**config.mk**
```make
export PLATFORM = ihp-sg13g2
export DESIGN_NAME = sd_ext_wbm
export DESIGN_NICKNAME = d
export VERILOG_FILES = /design/src/rtl/sd_ext_wbm.sv
export SDC_FILE = /design/constraint.sdc
export NUM_CORES = 1
export LEC_CHECK = 0
export ABC_AREA = 1
export CAP_MARGIN = 10
export CORE_ASPECT_RATIO = 1.1
export CORE_MARGIN = 24
export CORE_UTILIZATION = 50
export DETAILED_ROUTE_END_ITERATION = 16
export DONT_BUFFER_PORTS = 1
export HOLD_SLACK_MARGIN = 0.12
export PLACE_DENSITY_LB_ADDON = 0.08
export REMOVE_ABC_BUFFERS = 1
export SLEW_MARGIN = 20
export SYNTH_ARGS = -nofsm -noshare
export SYNTH_HDL_FRONTEND = slang
export SYNTH_SLANG_ARGS = --single-unit
```
**constraint.sdc**
```tcl
create_clock -name clk_50 -period 1.8 [get_ports clk_50]
set_clock_uncertainty 0.1 [all_clocks]
set_input_delay 0 -clock clk_50 [delete_from_list [all_inputs] [get_ports clk_50]]
set_output_delay 0 -clock clk_50 [all_outputs]
set_load 0.01 [all_outputs]
```
**src/rtl/sd_ext_wbm.sv**
```systemverilog
// Moves one 512-byte sector per request between system memory (Wishbone classic master)
// and the SD manager's sector BRAMs. Define SD_EXT_WBM_BSWAP_EN for big-endian memory.
module sd_ext_wbm #(
    parameter logic [31:0] BASE_ADDR = 32'h0
) (
    input  logic        clk_50,
    input  logic        reset_n,
    input  logic        ext_read_act,
    input  logic [31:0] ext_read_addr,
    input  logic        ext_read_stop,
    output logic        ext_read_go,
    input  logic        ext_write_act,
    input  logic [31:0] ext_write_addr,
    output logic        ext_write_done,
    output logic [6:0]  bram_rd_ext_addr,
    output logic        bram_rd_ext_wren,
    output logic [31:0] bram_rd_ext_data,
    output logic [6:0]  bram_wr_ext_addr,
    input  logic [31:0] bram_wr_ext_q,
    output logic [31:0] wbm_adr_o,
    output logic [31:0] wbm_dat_o,
    output logic [3:0]  wbm_sel_o,
    output logic        wbm_we_o,
    output logic        wbm_cyc_o,
    output logic        wbm_stb_o,
    input  logic [31:0] wbm_dat_i,
    input  logic        wbm_ack_i,
    input  logic        wbm_err_i,
    output logic        xfer_err
);

    typedef enum logic [2:0] {
        IDLE, RD_BUS, RD_WR, RD_GO, RD_DONE, WR_FETCH, WR_BUS, WR_DONE
    } state_t;

    state_t      state, state_n;
    logic [6:0]  word, word_n;
    logic [22:0] sector, sector_n;
    logic [31:0] adr_n, dat_o_n, rd_data_n;
    logic [6:0]  rd_addr_n;
    logic [3:0]  sel_n;
    logic        cyc_n, stb_n, we_n, wren_n, go_n, done_n, err_n;
    logic        beat_end;
    logic        unused_sector_bits;

    assign unused_sector_bits = ^{ext_read_addr[31:23], ext_write_addr[31:23]};

    function automatic logic [31:0] swap(input logic [31:0] d);
`ifdef SD_EXT_WBM_BSWAP_EN
        return {d[7:0], d[15:8], d[23:16], d[31:24]};
`else
        return d;
`endif
    endfunction

    function automatic logic [31:0] beat_adr(input logic [22:0] sec, input logic [6:0] w);
        return BASE_ADDR + {sec, 9'd0} + {23'd0, w, 2'd0};
    endfunction

    // During a write beat the BRAM already sees the next word, so its q is ready in WR_FETCH.
    // The counter wraps to 0 after word 127, which makes IDLE present word 0 as well.
    assign bram_wr_ext_addr = (state == WR_BUS) ? word + 7'd1 : word;

    always_comb begin
        state_n   = state;
        word_n    = word;
        sector_n  = sector;
        adr_n     = wbm_adr_o;
        dat_o_n   = wbm_dat_o;
        sel_n     = wbm_sel_o;
        we_n      = wbm_we_o;
        cyc_n     = wbm_cyc_o;
        stb_n     = wbm_stb_o;
        wren_n    = 1'b0;
        rd_addr_n = bram_rd_ext_addr;
        rd_data_n = bram_rd_ext_data;
        go_n      = ext_read_go;
        done_n    = ext_write_done;
        err_n     = xfer_err;
        beat_end  = wbm_ack_i | wbm_err_i;

        case (state)
            IDLE: begin
                if (ext_read_act && !ext_read_go && !ext_read_stop) begin
                    state_n  = RD_BUS;
                    sector_n = ext_read_addr[22:0];
                    word_n   = '0;
                    err_n    = 1'b0;
                    cyc_n    = 1'b1;
                    stb_n    = 1'b1;
                    we_n     = 1'b0;
                    sel_n    = 4'hF;
                    adr_n    = beat_adr(ext_read_addr[22:0], 7'd0);
                end else if (ext_write_act && !ext_write_done) begin
                    state_n  = WR_FETCH;
                    sector_n = ext_write_addr[22:0];
                    word_n   = '0;
                    err_n    = 1'b0;
                end
            end
            RD_BUS: begin
                if (beat_end) begin
                    stb_n     = 1'b0;
                    rd_data_n = swap(wbm_dat_i);
                    rd_addr_n = word;
                    wren_n    = 1'b1;
                    err_n     = xfer_err | wbm_err_i;
                    state_n   = RD_WR;
                end
            end
            RD_WR: begin
                word_n = word + 7'd1;
                if (word == 7'd127) begin
                    cyc_n   = 1'b0;
                    sel_n   = '0;
                    go_n    = 1'b1;
                    state_n = RD_GO;
                end else begin
                    stb_n   = 1'b1;
                    adr_n   = beat_adr(sector, word + 7'd1);
                    state_n = RD_BUS;
                end
            end
            RD_GO: begin
                if (ext_read_stop) begin
                    go_n    = 1'b0;
                    state_n = RD_DONE;
                end
            end
            RD_DONE: begin
                if (!ext_read_stop && !ext_read_act) state_n = IDLE;
            end
            WR_FETCH: begin
                dat_o_n = swap(bram_wr_ext_q);
                cyc_n   = 1'b1;
                stb_n   = 1'b1;
                we_n    = 1'b1;
                sel_n   = 4'hF;
                adr_n   = beat_adr(sector, word);
                state_n = WR_BUS;
            end
            WR_BUS: begin
                if (beat_end) begin
                    stb_n  = 1'b0;
                    err_n  = xfer_err | wbm_err_i;
                    word_n = word + 7'd1;
                    if (word == 7'd127) begin
                        cyc_n   = 1'b0;
                        we_n    = 1'b0;
                        sel_n   = '0;
                        done_n  = 1'b1;
                        state_n = WR_DONE;
                    end else begin
                        state_n = WR_FETCH;
                    end
                end
            end
            WR_DONE: begin
                if (!ext_write_act) begin
                    done_n  = 1'b0;
                    state_n = IDLE;
                end
            end
            default: state_n = IDLE;
        endcase
    end

    always_ff @(posedge clk_50 or negedge reset_n) begin
        if (!reset_n) begin
            state            <= IDLE;
            word             <= '0;
            sector           <= '0;
            wbm_adr_o        <= '0;
            wbm_dat_o        <= '0;
            wbm_sel_o        <= '0;
            wbm_we_o         <= 1'b0;
            wbm_cyc_o        <= 1'b0;
            wbm_stb_o        <= 1'b0;
            bram_rd_ext_wren <= 1'b0;
            bram_rd_ext_addr <= '0;
            bram_rd_ext_data <= '0;
            ext_read_go      <= 1'b0;
            ext_write_done   <= 1'b0;
            xfer_err         <= 1'b0;
        end else begin
            state            <= state_n;
            word             <= word_n;
            sector           <= sector_n;
            wbm_adr_o        <= adr_n;
            wbm_dat_o        <= dat_o_n;
            wbm_sel_o        <= sel_n;
            wbm_we_o         <= we_n;
            wbm_cyc_o        <= cyc_n;
            wbm_stb_o        <= stb_n;
            bram_rd_ext_wren <= wren_n;
            bram_rd_ext_addr <= rd_addr_n;
            bram_rd_ext_data <= rd_data_n;
            ext_read_go      <= go_n;
            ext_write_done   <= done_n;
            xfer_err         <= err_n;
        end
    end

endmodule

```
After elaboration in Yosys (flattened, before gate mapping)
Index checks and enable logic that the tools add are counted.
{ "classes": {"addsub": 3, "eq_ne": 19, "n_reduce_logical": 30, "bitwise_logic": 2, "mux": 47} }
{ "ops": {"columns": ["cell", "count"], "rows": [
  ["case mux 32 bit (3 select lines)", 1],
  ["adder 32 x 9 -> 32 bit", 2],
  ["2-to-1 mux 32 bit", 2],
  ["2-to-1 mux 23 bit", 2],
  ["2-to-1 mux 7 bit", 4],
  ["case mux 3 bit (8 select lines)", 1],
  ["2-to-1 mux 3 bit", 7],
  ["case mux 7 bit (3 select lines)", 1],
  ["2-to-1 mux 1 bit", 17],
  ["inequality test 2 bit, second input constant", 8],
  ["case mux 4 bit (4 select lines)", 1],
  ["AND reduction 3 bit", 5],
  ["equality test 3 bit, second input constant", 4],
  ["2-to-1 mux 4 bit", 3],
  ["AND reduction 4 bit", 3],
  ["nonzero test 3 bit", 3],
  ["case mux 1 bit (4 select lines)", 2],
  ["nonzero test 2 bit", 4],
  ["nonzero test 4 bit", 2],
  ["adder 7 x 1 -> 7 bit, second input constant", 1],
  ["equality test 7 bit, second input constant", 1],
  ["equality test 3 x 2 -> 1 bit, second input constant", 2],
  ["case mux 1 bit (2 select lines)", 3],
  ["AND reduction 6 bit", 1],
  ["other kinds (11)", 21]
]} }
{ "word_totals": {"input_bits": 135, "output_inout_bits": 121, "elab_cells": 116, "regBits": 147} }

Logic depth before layout (Yosys ltp)
Gate-level depths: netlist of run 1.
{ "logic_depth": {"ltp_word": 5, "mapped_depth": 12, "ltp_nobuf": 10} }

Worst setup path before layout of run 1
Ideal clock, no wire load.
{ "synth_path": {"kind": "reg-to-reg", "startpoint": "register word[0]", "endpoint": "register wbm_adr_o[2]", "arrival_ns": 1.080, "stages_incl_launch_ff": 9, "setup_time_ns": 0.117, "slack_ns": 0.504, "cell_sequence": "dfrbpq_1 -> buf_8 -> nand3_1 -> nor3_2 -> nand4_1 -> nand2_2 -> buf_8 -> buf_16 -> a21o_1"} }
{ "synth_via": {"elab_chain_cells": 4} }
{ "synth_rtl": {"columns": ["element", "line_no", "rtl"], "rows": [
  ["start, declared", "37", "logic [6:0] word, word_n;"],
  ["start signal, assigned", "187", "word <= word_n;"],
  ["adder 7 x 1 -> 7 bit", "120", "adr_n = beat_adr(sector, word + 7'd1);"],
  ["adder 32 x 9 -> 32 bit", "57", "return BASE_ADDR + {sec, 9'd0} + {23'd0, w, 2'd0};"],
  ["2-to-1 mux 32 bit", "113", "if (word == 7'd127) begin"],
  ["case mux 32 bit (3 select lines)", "82", "case (state)"],
  ["end signal, assigned", "189", "wbm_adr_o <= adr_n;"],
  ["end, declared", "20", "output logic [31:0] wbm_adr_o,"]
]} }
Several ways; a longest one is shown, not always the timed one. The select of a mux whose other input is x is not followed.
A chain may end at the register's enable or synchronous reset.

Worst setup path after layout of run 1
{ "layout_path": {"startpoint": "register state[1]", "endpoint": "register bram_rd_ext_data[0]"} }
{ "layout_via": {"elab_chain_cells": 2} }
{ "layout_rtl": {"columns": ["element", "line_no", "rtl"], "rows": [
  ["start, declared", "36", "state_t state, state_n;"],
  ["start signal, assigned", "186", "state <= state_n;"],
  ["equality test 3 x 1 -> 1 bit", "82", null],
  ["AND reduction 2 bit (no source line)", null, null],
  ["end signal, assigned", "197", "bram_rd_ext_data <= rd_data_n;"],
  ["end, declared", "17", "output logic [31:0] bram_rd_ext_data,"]
]} }
No other way between the ends.

==> metrics.md, run 1 <==
| Metric | Value |
|---|---|
| Status | `finished, violations left` |
| Failing checks | `negative hold slack, max-fanout violations` |
| Dominant cells by area after synthesis | `dfrbpq_1 59%, mux2_1 10%, o21ai_1 7.3%, nand2_1 4.1%, nand2b_1 2.7%` |
| Clock root cell | `buf_8` |
| Sequential cell area fraction in the yosys report | `approximately three fifths` |
| Worst slew margin | `89.7%` |
| Worst-path clk slew | `approximately 30 ps` |
| Area Growth Syn to Fin | `41.5%` |
| Later-pin clock latency in the skew report | `~370 ps` |
| Startpoint type of the worst setup path | `flop` |
| Worst vdd ir | `~17000 uV` |
| Top cell type by total area after synthesis | `dfrbpq_1` |
| DR vias | `5418` |
| Setup violations, final | `0` |
| Synthesized instance count | `603` |
| Synth unique cells | `29` |
| Syn. warnings | `1` |
| Share of the synthesized area in the top cell type | `between 50% and 60%` |
| CP endpoint kind | `flop` |
| Setup tns final | `0 ps` |
| # Taps | `0` |
| CTS Buf Count | `between 40 and 50` |
| Final worst-path cycle share | `a little over nine tenths` |
| Max-cap viol count | `0` |
| Register bit total from synthesis | `141` |
| Total Wirelength | `31600 microns` |
| Worst Tran Pin Value | `about 260 ps` |
| Area of the die | `a little over 40000 sq um` |
| Final Util | `73.0%` |
| Max-slew violations | `0` |
| Post-Synthesis Cell Area | `11600 sq um` |
| Largest net degree at the start of global routing | `between 100 and 150` |
| Floorplan die height | `208 microns` |
| Vias in the first global route | `between 5000 and 6000` |
| Initial Util | `between 50% and 60%` |
| Commonest non-fill, non-tap cell in the layout | `dlygate4sd3_1` |
| Max Fanout on Critical Path | `8` |
| Final Critical Period | `about 1700 ps` |
| Hold Path Class | `input pin to async pin` |
| Layout cell share with drive strength beyond 1 | `about a tenth` |
| Initial antenna violation count | `0` |
| DR WL/cell | `approximately 36 microns` |
| Fin nets | `between 1000 and 1500` |
| Pwr Density | `896 nW/um^2` |
| RD Place Congestion | `a little under 0.6` |
| Peak Freq | `slightly below 600 MHz` |
| # clock sinks | `141` |
| DR iter-0 viols | `402` |
| CTS tree | `done` |
| Port Buffers | `0` |
| Antenna cells | `0` |
| Die X | `193 microns` |
| Row count | `just over 40` |
| DRC viols | `0` |
| Setup CP Type | `flop to flop` |
| DPL Wire Length | `roughly 19000 microns` |
| Final Hold Fails | `approximately 140` |
| First-pass GRT wire length | `40700 microns` |
| Critical path arrival | `around 1900 ps` |
| Filler cells | `about 860` |
| Detail Route Antenna Nets | `0` |
| Most frequent cells in the layout | `205 x dlygate4sd3_1, 141 x dfrbpq_1, 94 x o21ai_1` |
| Overflow after GRT | `0` |
| Via density | `6.14` |
| CTS HTree Levels | `5` |
| Core area | `~23000 sq um` |
| CP Data Required Time | `1940 ps` |
| Num ports | `between 200 and 300` |
| All-layer global routing usage | `under 10%` |
| Pre-antenna DRT Iters | `4` |
| Max-fanout violation count | `1` |
| Avg Cell Area, Syn | `approximately 19 sq um` |
| Pleak | `565 nW` |
| WHS | `-359 ps` |
| Clock Path Buffers | `3` |
==> repair_timing <==
action / CTS / global route
setup buffers: 0 / 2
endpoints found under the setup margin: 0 / 29
gates resized for setup: 0 / 4
hold endpoints to repair: 267 / 214
hold buffers: 136 / 69
==> through the flow <==
step | std cells | setup slack [ps] | instance area, sq um | power (mW)
finish | 882 | 87.9 | 16500 | 14.7
global route | 882 | -14.1 | 16500 | 15.4
CTS | 811 | 10.7 | 15300 | 14.4
detailed placement | 613 | 126 | 11500 | 9.84
global placement | 613 | 162 | 11500 | 9.77
floorplan | 560 | -1520 | 11100 | 8.86
==> per-layer routing <==
metal / vias up / global-route usage (%) / wire length, microns
Metal1: 2691 / - / -
Metal3: 126 / 15.0 / 14000
Metal4: 0 / 0 / 881
Metal2: 2601 / 22.9 / 16700
Metal5: - / 0 / 0
==> worst max-delay path, stage by stage (launching register included) <==
cell           delay, ps
dfrbpq_1             180
buf_1                160
nor3_2                90
nand2_1               60
buf_4                140
buf_1                240
mux2_1               210
dlygate4sd3_1        410
==> cells by family after synthesis <==
logic type             count (synthesis)  share of synthesized area (%)
AO/OA/AOI/OAI                        134                           10.6
XOR/XNOR                               3                          0.374
buffers and inverters                 74                           6.19
flip-flops                           141                           59.4
multiplexers                          64                           9.98
other                                  1                         0.0624
AND/OR/NAND/NOR                      186                           13.4
==> report_power, final <==
| group | internal (mW) | switching, mW |
|---|---|---|
| sequential | 6.24 | 1.03 |
| clock | 2.65 | 1.19 |
| combinational | 2.01 | 1.62 |
| total | 10.9 | 3.83 |
==> cell type report <==
cell class              count  area [sq um]  share of cell area (%)
repair buffers            260          3790                    23.0
tie cells                   2          14.5                  0.0882
clock buffers              49          1500                    9.14
clock inverters            13          70.8                   0.430
inverters                  30           169                    1.02
multi-input cells         387          4010                    24.3
flip-flops and latches    141          6910                    42.0
==> sequential cells by signal, summed over array words and instances (netlist names), 3 cells and up <==
name,cells
bram_rd_ext_data,32
wbm_dat_o,32
wbm_adr_o,30
sector,23
bram_rd_ext_addr,7
word,7
state,3
==> path summary, 6_finish.rpt <==
check	start	endpoint	slack, ps	cells after the start
max in group asynchronous	reset_n	wbm_dat_o[17]	1810	0
worst min register to register	sector[2]	sector[2]	210	2
worst max-delay path	state[1]	bram_rd_ext_data[0]	90	7
worst max register to register	state[1]	bram_rd_ext_data[0]	90	7
worst min-delay path	reset_n	sector[18]	-360	0
min in group clk_50	ext_write_addr[0]	sector[0]	90	3
==> cells in the mapped netlist (all sizes together) <==
master  instances
a21o            1
a21oi          32
a22oi           7
and2            1
buf            44
dfrbpq        141
inv            30
mux2           64
nand2          82
nand2b         34
nand3          15
nand4           2
nor2           38
nor2b           3
nor3            9
nor4            1
o21ai          94
or2             1
tielo           1
xnor2           2
xor2            1
No activity file was read; power rests on OpenSTA's default activity.
==> run 2: changes to the inputs <==
--- a/config.mk
+++ b/config.mk
@@ -7,9 +7,11 @@
 export LEC_CHECK = 0
 export ABC_AREA = 1
 export CAP_MARGIN = 10
+export CELL_PAD_IN_SITES_DETAIL_PLACEMENT = 2
+export CELL_PAD_IN_SITES_GLOBAL_PLACEMENT = 2
 export CORE_ASPECT_RATIO = 1.1
 export CORE_MARGIN = 24
-export CORE_UTILIZATION = 50
+export CORE_UTILIZATION = 40
 export DETAILED_ROUTE_END_ITERATION = 16
 export DONT_BUFFER_PORTS = 1
 export HOLD_SLACK_MARGIN = 0.12
==> run 2 against run 1 <==
Compared with the run above: the flow still finishes with violations (negative hold slack, max-fanout violations); non-clock buffer count rose by 9; first-iteration DRC count fell by 29%; global-route usage rose by 0.28 points; sequential power rose by 2%; clock-buffer cell count unchanged; total power is 1.4% higher; worst hold slack improved by 6.2 ps; combinational power grew 1%; via count up 6.3%; largest cell class unchanged; largest power group unchanged.
==> metrics.md, run 2 (synthesized netlist as in run 1, its figures left out) <==
| Metric | Value |
|---|---|
| Max-fanout violation count | `1` |
| Finished Layout Cells | `approximately 890` |
| Post-Place Worst Slack | `~80 ps` |
| Status | `finished, violations left` |
| Final worst-path cycle share | `a little over nine tenths` |
| Setup CP Type | `flop to flop` |
| Cell family with most CP delay | `buffers and inverters` |
| Core area | `between 20000 and 30000 sq um` |
| Startpoint type of the worst setup path | `flop` |
| Via density | `between 6 and 7` |
| RD Place Congestion | `~0.63` |
| Vias in the first global route | `between 5000 and 6000` |
| Worst Tran Pin Value | `roughly 270 ps` |
| Final Util | `approximately 59%` |
| # clock sinks | `about 140` |
| Failing checks | `negative hold slack, max-fanout violations` |
| CP endpoint kind | `flop` |
| Floorplan die height | `around 230 microns` |
| Final Hold Fails | `~140` |
| Initial antenna violation count | `0` |
| WHS | `-353 ps` |
| Hold Path Class | `input pin to async pin` |
| Initial Util | `between 40% and 50%` |
| Clock Path Buffers | `3` |
| Antenna cells | `0` |
| Worst vdd ir | `approximately 9700 uV` |
| Overflow after GRT | `0` |
| CP Data Required Time | `a little under 2000 ps` |
| DRC viols | `0` |
| Setup violations, final | `0` |
| Placed Area | `approximately 12000 sq um` |
| DR iter-0 viols | `287` |
| Layout cell share with drive strength beyond 1 | `a little over a tenth` |
| Setup tns final | `0 ps` |
| Most frequent cells in the layout | `204 x dlygate4sd3_1, 141 x dfrbpq_1, 94 x o21ai_1` |
| # Taps | `0` |
| Pre-antenna DRT Iters | `4` |
| Num ports | `256` |
| Worst-path clk slew | `30 ps` |
| Total Wirelength | `40500 microns` |
| Area Growth Syn to Fin | `42.6%` |
| Clock root cell | `buf_8` |
| Die X | `~210 microns` |
| Max-cap viol count | `0` |
| Pwr Density | `between 900 and 1000 nW/um^2` |
| Pleak | `881 nW` |
| Inst Count DP | `approximately 620` |
| Post-route setup slack | `~80 ps` |
| Commonest non-fill, non-tap cell in the layout | `dlygate4sd3_1` |
| Final Critical Period | `1720 ps` |
| Biggest regs | `bram_rd_ext_data (32), wbm_dat_o (32), wbm_adr_o (30)` |
| Row count | `46` |
| Max-slew violations | `0` |
| DR vias | `between 5000 and 6000` |
| First-pass GRT wire length | `about 50000 microns` |
| Port Buffers | `0` |
| DR WL/cell | `45.5 microns` |
| CTS Buf Count | `49` |
| Largest net degree at the start of global routing | `approximately 140` |
| Flop2flop setup slack | `80 ps` |
| Slowest stage cell, crit path | `dlygate4sd3_1` |
| Area of the die | `between 40000 and 50000 sq um` |
| Design Power | `approximately 15 mW` |
| CP peak stage delay | `420 ps` |
| Fin nets | `~1000` |
| CTS HTree Levels | `5` |
| Max Fanout on Critical Path | `8` |
| CTS tree | `done` |
| DPL Wire Length | `around 22000 microns` |
| Peak Freq | `approximately 580 MHz` |
| Later-pin clock latency in the skew report | `roughly 360 ps` |
| Post-route cell area | `around 17000 sq um` |
| Buffer and inverter count on the worst path | `4` |
| Worst slew margin | `about 90%` |
| Crit-path cells | `inv_2, nor3_2, buf_1, buf_2, mux2_1, dlygate4sd3_1` |
| All-layer global routing usage | `under 10%` |
| Critical path arrival | `1860 ps` |
| Detail Route Antenna Nets | `0` |
run 2: final timing paths:
path / from / end / cells past startpoint
min in group clk_50: ext_write_addr[17] / sector[17] / 3
worst max register to register: state[2] / wbm_dat_o[12] / 6
worst min register to register: sector[1] / sector[1] / 2
max in group asynchronous: reset_n / wbm_adr_o[27] / 0
worst min-delay path: reset_n / state[0] / 0
worst max-delay path: state[2] / wbm_dat_o[12] / 6
run 2: routing by layer:
metal	routed length (microns)	track usage, %	up-vias	share of wire, %
Metal1	-	-	2695	-
Metal2	21400	23.5	2976	53
Metal3	18400	15.5	91	45
Metal4	742	0.0735	0	1.8
Metal5	0	0	-	0
run 2: power breakdown:
part           internal (mW)  switching (mW)
clock network           2.66            1.24
logic                   1.75            1.92
registers               6.24            1.15
total                   10.7            4.31
run 2: repair_timing:
| item | 4_1_cts | 5_1_grt |
|---|---|---|
| setup buffers | 0 | 4 |
| hold buffers | 137 | 67 |
| endpoints found under the setup margin | 0 | 39 |
| hold endpoints to repair | 263 | 207 |
| gates resized for setup | 0 | 5 |
run 2: worst register-to-register path: stages (launching register included):
cell	delay, ps
dfrbpq_1	270
inv_2	110
nor3_2	120
buf_1	190
buf_2	190
mux2_1	200
dlygate4sd3_1	420
run 2: final cells by class:
| type | instances | area [sq um] |
|---|---|---|
| fillers | 1516 | 11600 |
| flip-flops and latches | 141 | 6910 |
| multi-input cells | 387 | 4010 |
| repair buffers | 269 | 3920 |
| clock buffers | 49 | 1500 |
| inverters | 30 | 169 |
| clock inverters | 13 | 70.8 |
| tie cells | 2 | 14.5 |
==> run 3: changes to the inputs <==
--- a/config.mk
+++ b/config.mk
@@ -11,7 +11,7 @@
 export CELL_PAD_IN_SITES_GLOBAL_PLACEMENT = 2
 export CORE_ASPECT_RATIO = 1.1
 export CORE_MARGIN = 24
-export CORE_UTILIZATION = 40
+export CORE_UTILIZATION = 32
 export DETAILED_ROUTE_END_ITERATION = 16
 export DONT_BUFFER_PORTS = 1
 export HOLD_SLACK_MARGIN = 0.12
==> run 3 against run 2 <==
Compared with the run above: first-iteration DRC count is 17% lower; total power rose by 1.4%; utilization is 12 points lower; fmax increased by 1.4%; register-to-register slack improved by 20 ps; the run still ends with negative hold slack, max-fanout violations unresolved; critical path depth is 1 higher; cell count did not move; global-route usage shrank 1.8 points; clock power increased by 1%; worst setup slack gained 23 ps; combinational power increased by 5%; routed wire length fell by 6.4%.
==> metrics.md, run 3 (synthesized netlist as in run 1, its figures left out) <==
| Metric | Value |
|---|---|
| CTS tree | `done` |
| # clock sinks | `between 100 and 150` |
| DPL Wire Length | `approximately 22000 microns` |
| Worst slew margin | `slightly below 90%` |
| Floorplan die height | `248 microns` |
| Detail Route Antenna Nets | `0` |
| Most frequent cells in the layout | `208 x dlygate4sd3_1, 140 x dfrbpq_1, 94 x o21ai_1` |
| CTS Buf Count | `49` |
| Clock root cell | `buf_8` |
| Pwr Density | `slightly above 900 nW/um^2` |
| Max-fanout violation count | `1` |
| Status | `finished, violations left` |
| Row count | `52` |
| Die X | `230 microns` |
| Post-route cell area | `~17000 sq um` |
| Placed Area | `11600 sq um` |
| Startpoint type of the worst setup path | `flop` |
| Setup tns final | `0 ps` |
| Failing checks | `negative hold slack, max-fanout violations` |
| Worst-path clk slew | `30 ps` |
| Fin nets | `~1000` |
| CTS HTree Levels | `5` |
| Overflow after GRT | `0` |
| Commonest non-fill, non-tap cell in the layout | `dlygate4sd3_1` |
| Setup violations, final | `0` |
| CP peak stage delay | `390 ps` |
| Multi-input gate area | `about 4000 sq um` |
| Final Hold Fails | `around 140` |
| Initial Util | `between 30% and 40%` |
| Vias in the first global route | `approximately 5800` |
| Port Buffers | `0` |
| Crit-path cells | `nor3_2, nand2_1, buf_4, buf_1, buf_2, mux2_1, dlygate4sd3_1` |
| DRC viols | `0` |
| Area of the die | `57000 sq um` |
| Max Fanout on Critical Path | `8` |
| CP endpoint kind | `flop` |
| Later-pin clock latency in the skew report | `roughly 360 ps` |
| Final worst-path cycle share | `a little over nine tenths` |
| Pre-antenna DRT Iters | `4` |
| Num ports | `between 200 and 300` |
| Flop2flop setup slack | `100 ps` |
| Clock Path Buffers | `3` |
| Slowest stage cell, crit path | `dlygate4sd3_1` |
| Layout cell share with drive strength beyond 1 | `between 10% and 20%` |
| Max-cap viol count | `0` |
| Antenna cells | `0` |
| Core area | `around 36000 sq um` |
| Hold Path Class | `input pin to async pin` |
| Metal3 routed WL | `17800 microns` |
| Filler cells | `approximately 2100` |
| Pleak | `1340 nW` |
| DR WL/cell | `42.5 microns` |
| Peak Freq | `approximately 590 MHz` |
| WHS | `-341 ps` |
| Area Growth Syn to Fin | `43.1%` |
| All-layer global routing usage | `under 10%` |
| Final Critical Period | `between 1500 and 2000 ps` |
| RD Place Congestion | `0.583` |
| Setup CP Type | `flop to flop` |
| Total Wirelength | `between 30000 and 40000 microns` |
| Cell family with most CP delay | `buffers and inverters` |
| Worst vdd ir | `approximately 11000 uV` |
| CP Data Required Time | `between 1500 and 2000 ps` |
| Reg area | `between 6000 and 7000 sq um` |
| # Taps | `0` |
| DR iter-0 viols | `~240` |
| Biggest regs | `bram_rd_ext_data (32), wbm_dat_o (32), wbm_adr_o (30)` |
| Largest net degree at the start of global routing | `142` |
| Max-slew violations | `0` |
| Via density | `approximately 6.2` |
| DR vias | `between 5000 and 6000` |
| DR WL Metal4 | `432 microns` |
| Critical path arrival | `~1800 ps` |
| Metal2 wire length | `just under 20000 microns` |
| Worst Tran Pin Value | `approximately 340 ps` |
| Buffer and inverter count on the worst path | `4` |
| Initial antenna violation count | `0` |
| First-pass GRT wire length | `~48000 microns` |
run 3: cell count changes in the layout (fill, tap and decap cells not counted), sizes merged:
cell | before | now
buf | 114 | 110
dlygate4sd3 | 204 | 208
run 3: final timing paths:
kind | start | to | cells past startpoint
worst min-delay path | reset_n | sector[2] | 0
worst max register to register | state[2] | bram_rd_ext_data[24] | 7
max in group asynchronous | reset_n | wbm_adr_o[17] | 0
min in group clk_50 | ext_write_addr[0] | sector[0] | 3
worst max-delay path | state[2] | bram_rd_ext_data[24] | 7
worst min register to register | sector[0] | sector[0] | 2
run 3: metrics by stage:
step	util [%]	power, mW	worst slack (ps)	cells
finish	46.7	15.2	101	891
global route	46.7	15.9	-30.7	891
CTS	43.3	14.8	36.4	816
detailed placement	32.6	10.1	39.5	617
global placement	32.6	10.1	145	617
floorplan	-	8.86	-1520	560
run 3: worst register-to-register path: stages (launching register included):
cell and delay [ps]:
dfrbpq_1 300, nor3_2 100, nand2_1 60, buf_4 130
buf_1 140, buf_2 170, mux2_1 180, dlygate4sd3_1 390
run 3: layer usage:
| layer | part of all wire, % | track usage, % |
|---|---|---|
| Metal5 | 0.018 | 0 |
| Metal4 | 1.1 | 0 |
| Metal3 | 47 | 12.9 |
| Metal2 | 52 | 18.5 |
run 3: timing repair:
item	CTS	global route
hold buffers	137	71
hold endpoints to repair	264	216
gates resized for setup	0	8
setup buffers	0	4
endpoints found under the setup margin	0	50
run 3: power breakdown:
group          total (mW)  switching, mW  internal [mW]
clock network        3.94           1.28           2.66
logic                3.86           1.81           2.05
registers            7.37           1.12           6.24
run 3: cell type report:
type                       count  share of cell area [%]
timing repair buffer         269                    23.8
tie                            2                  0.0872
clock inverter                13                   0.425
clock buffer                  49                    9.03
sequential                   141                    41.5
inverter                      30                    1.02
multi-input combinational    387                    24.1
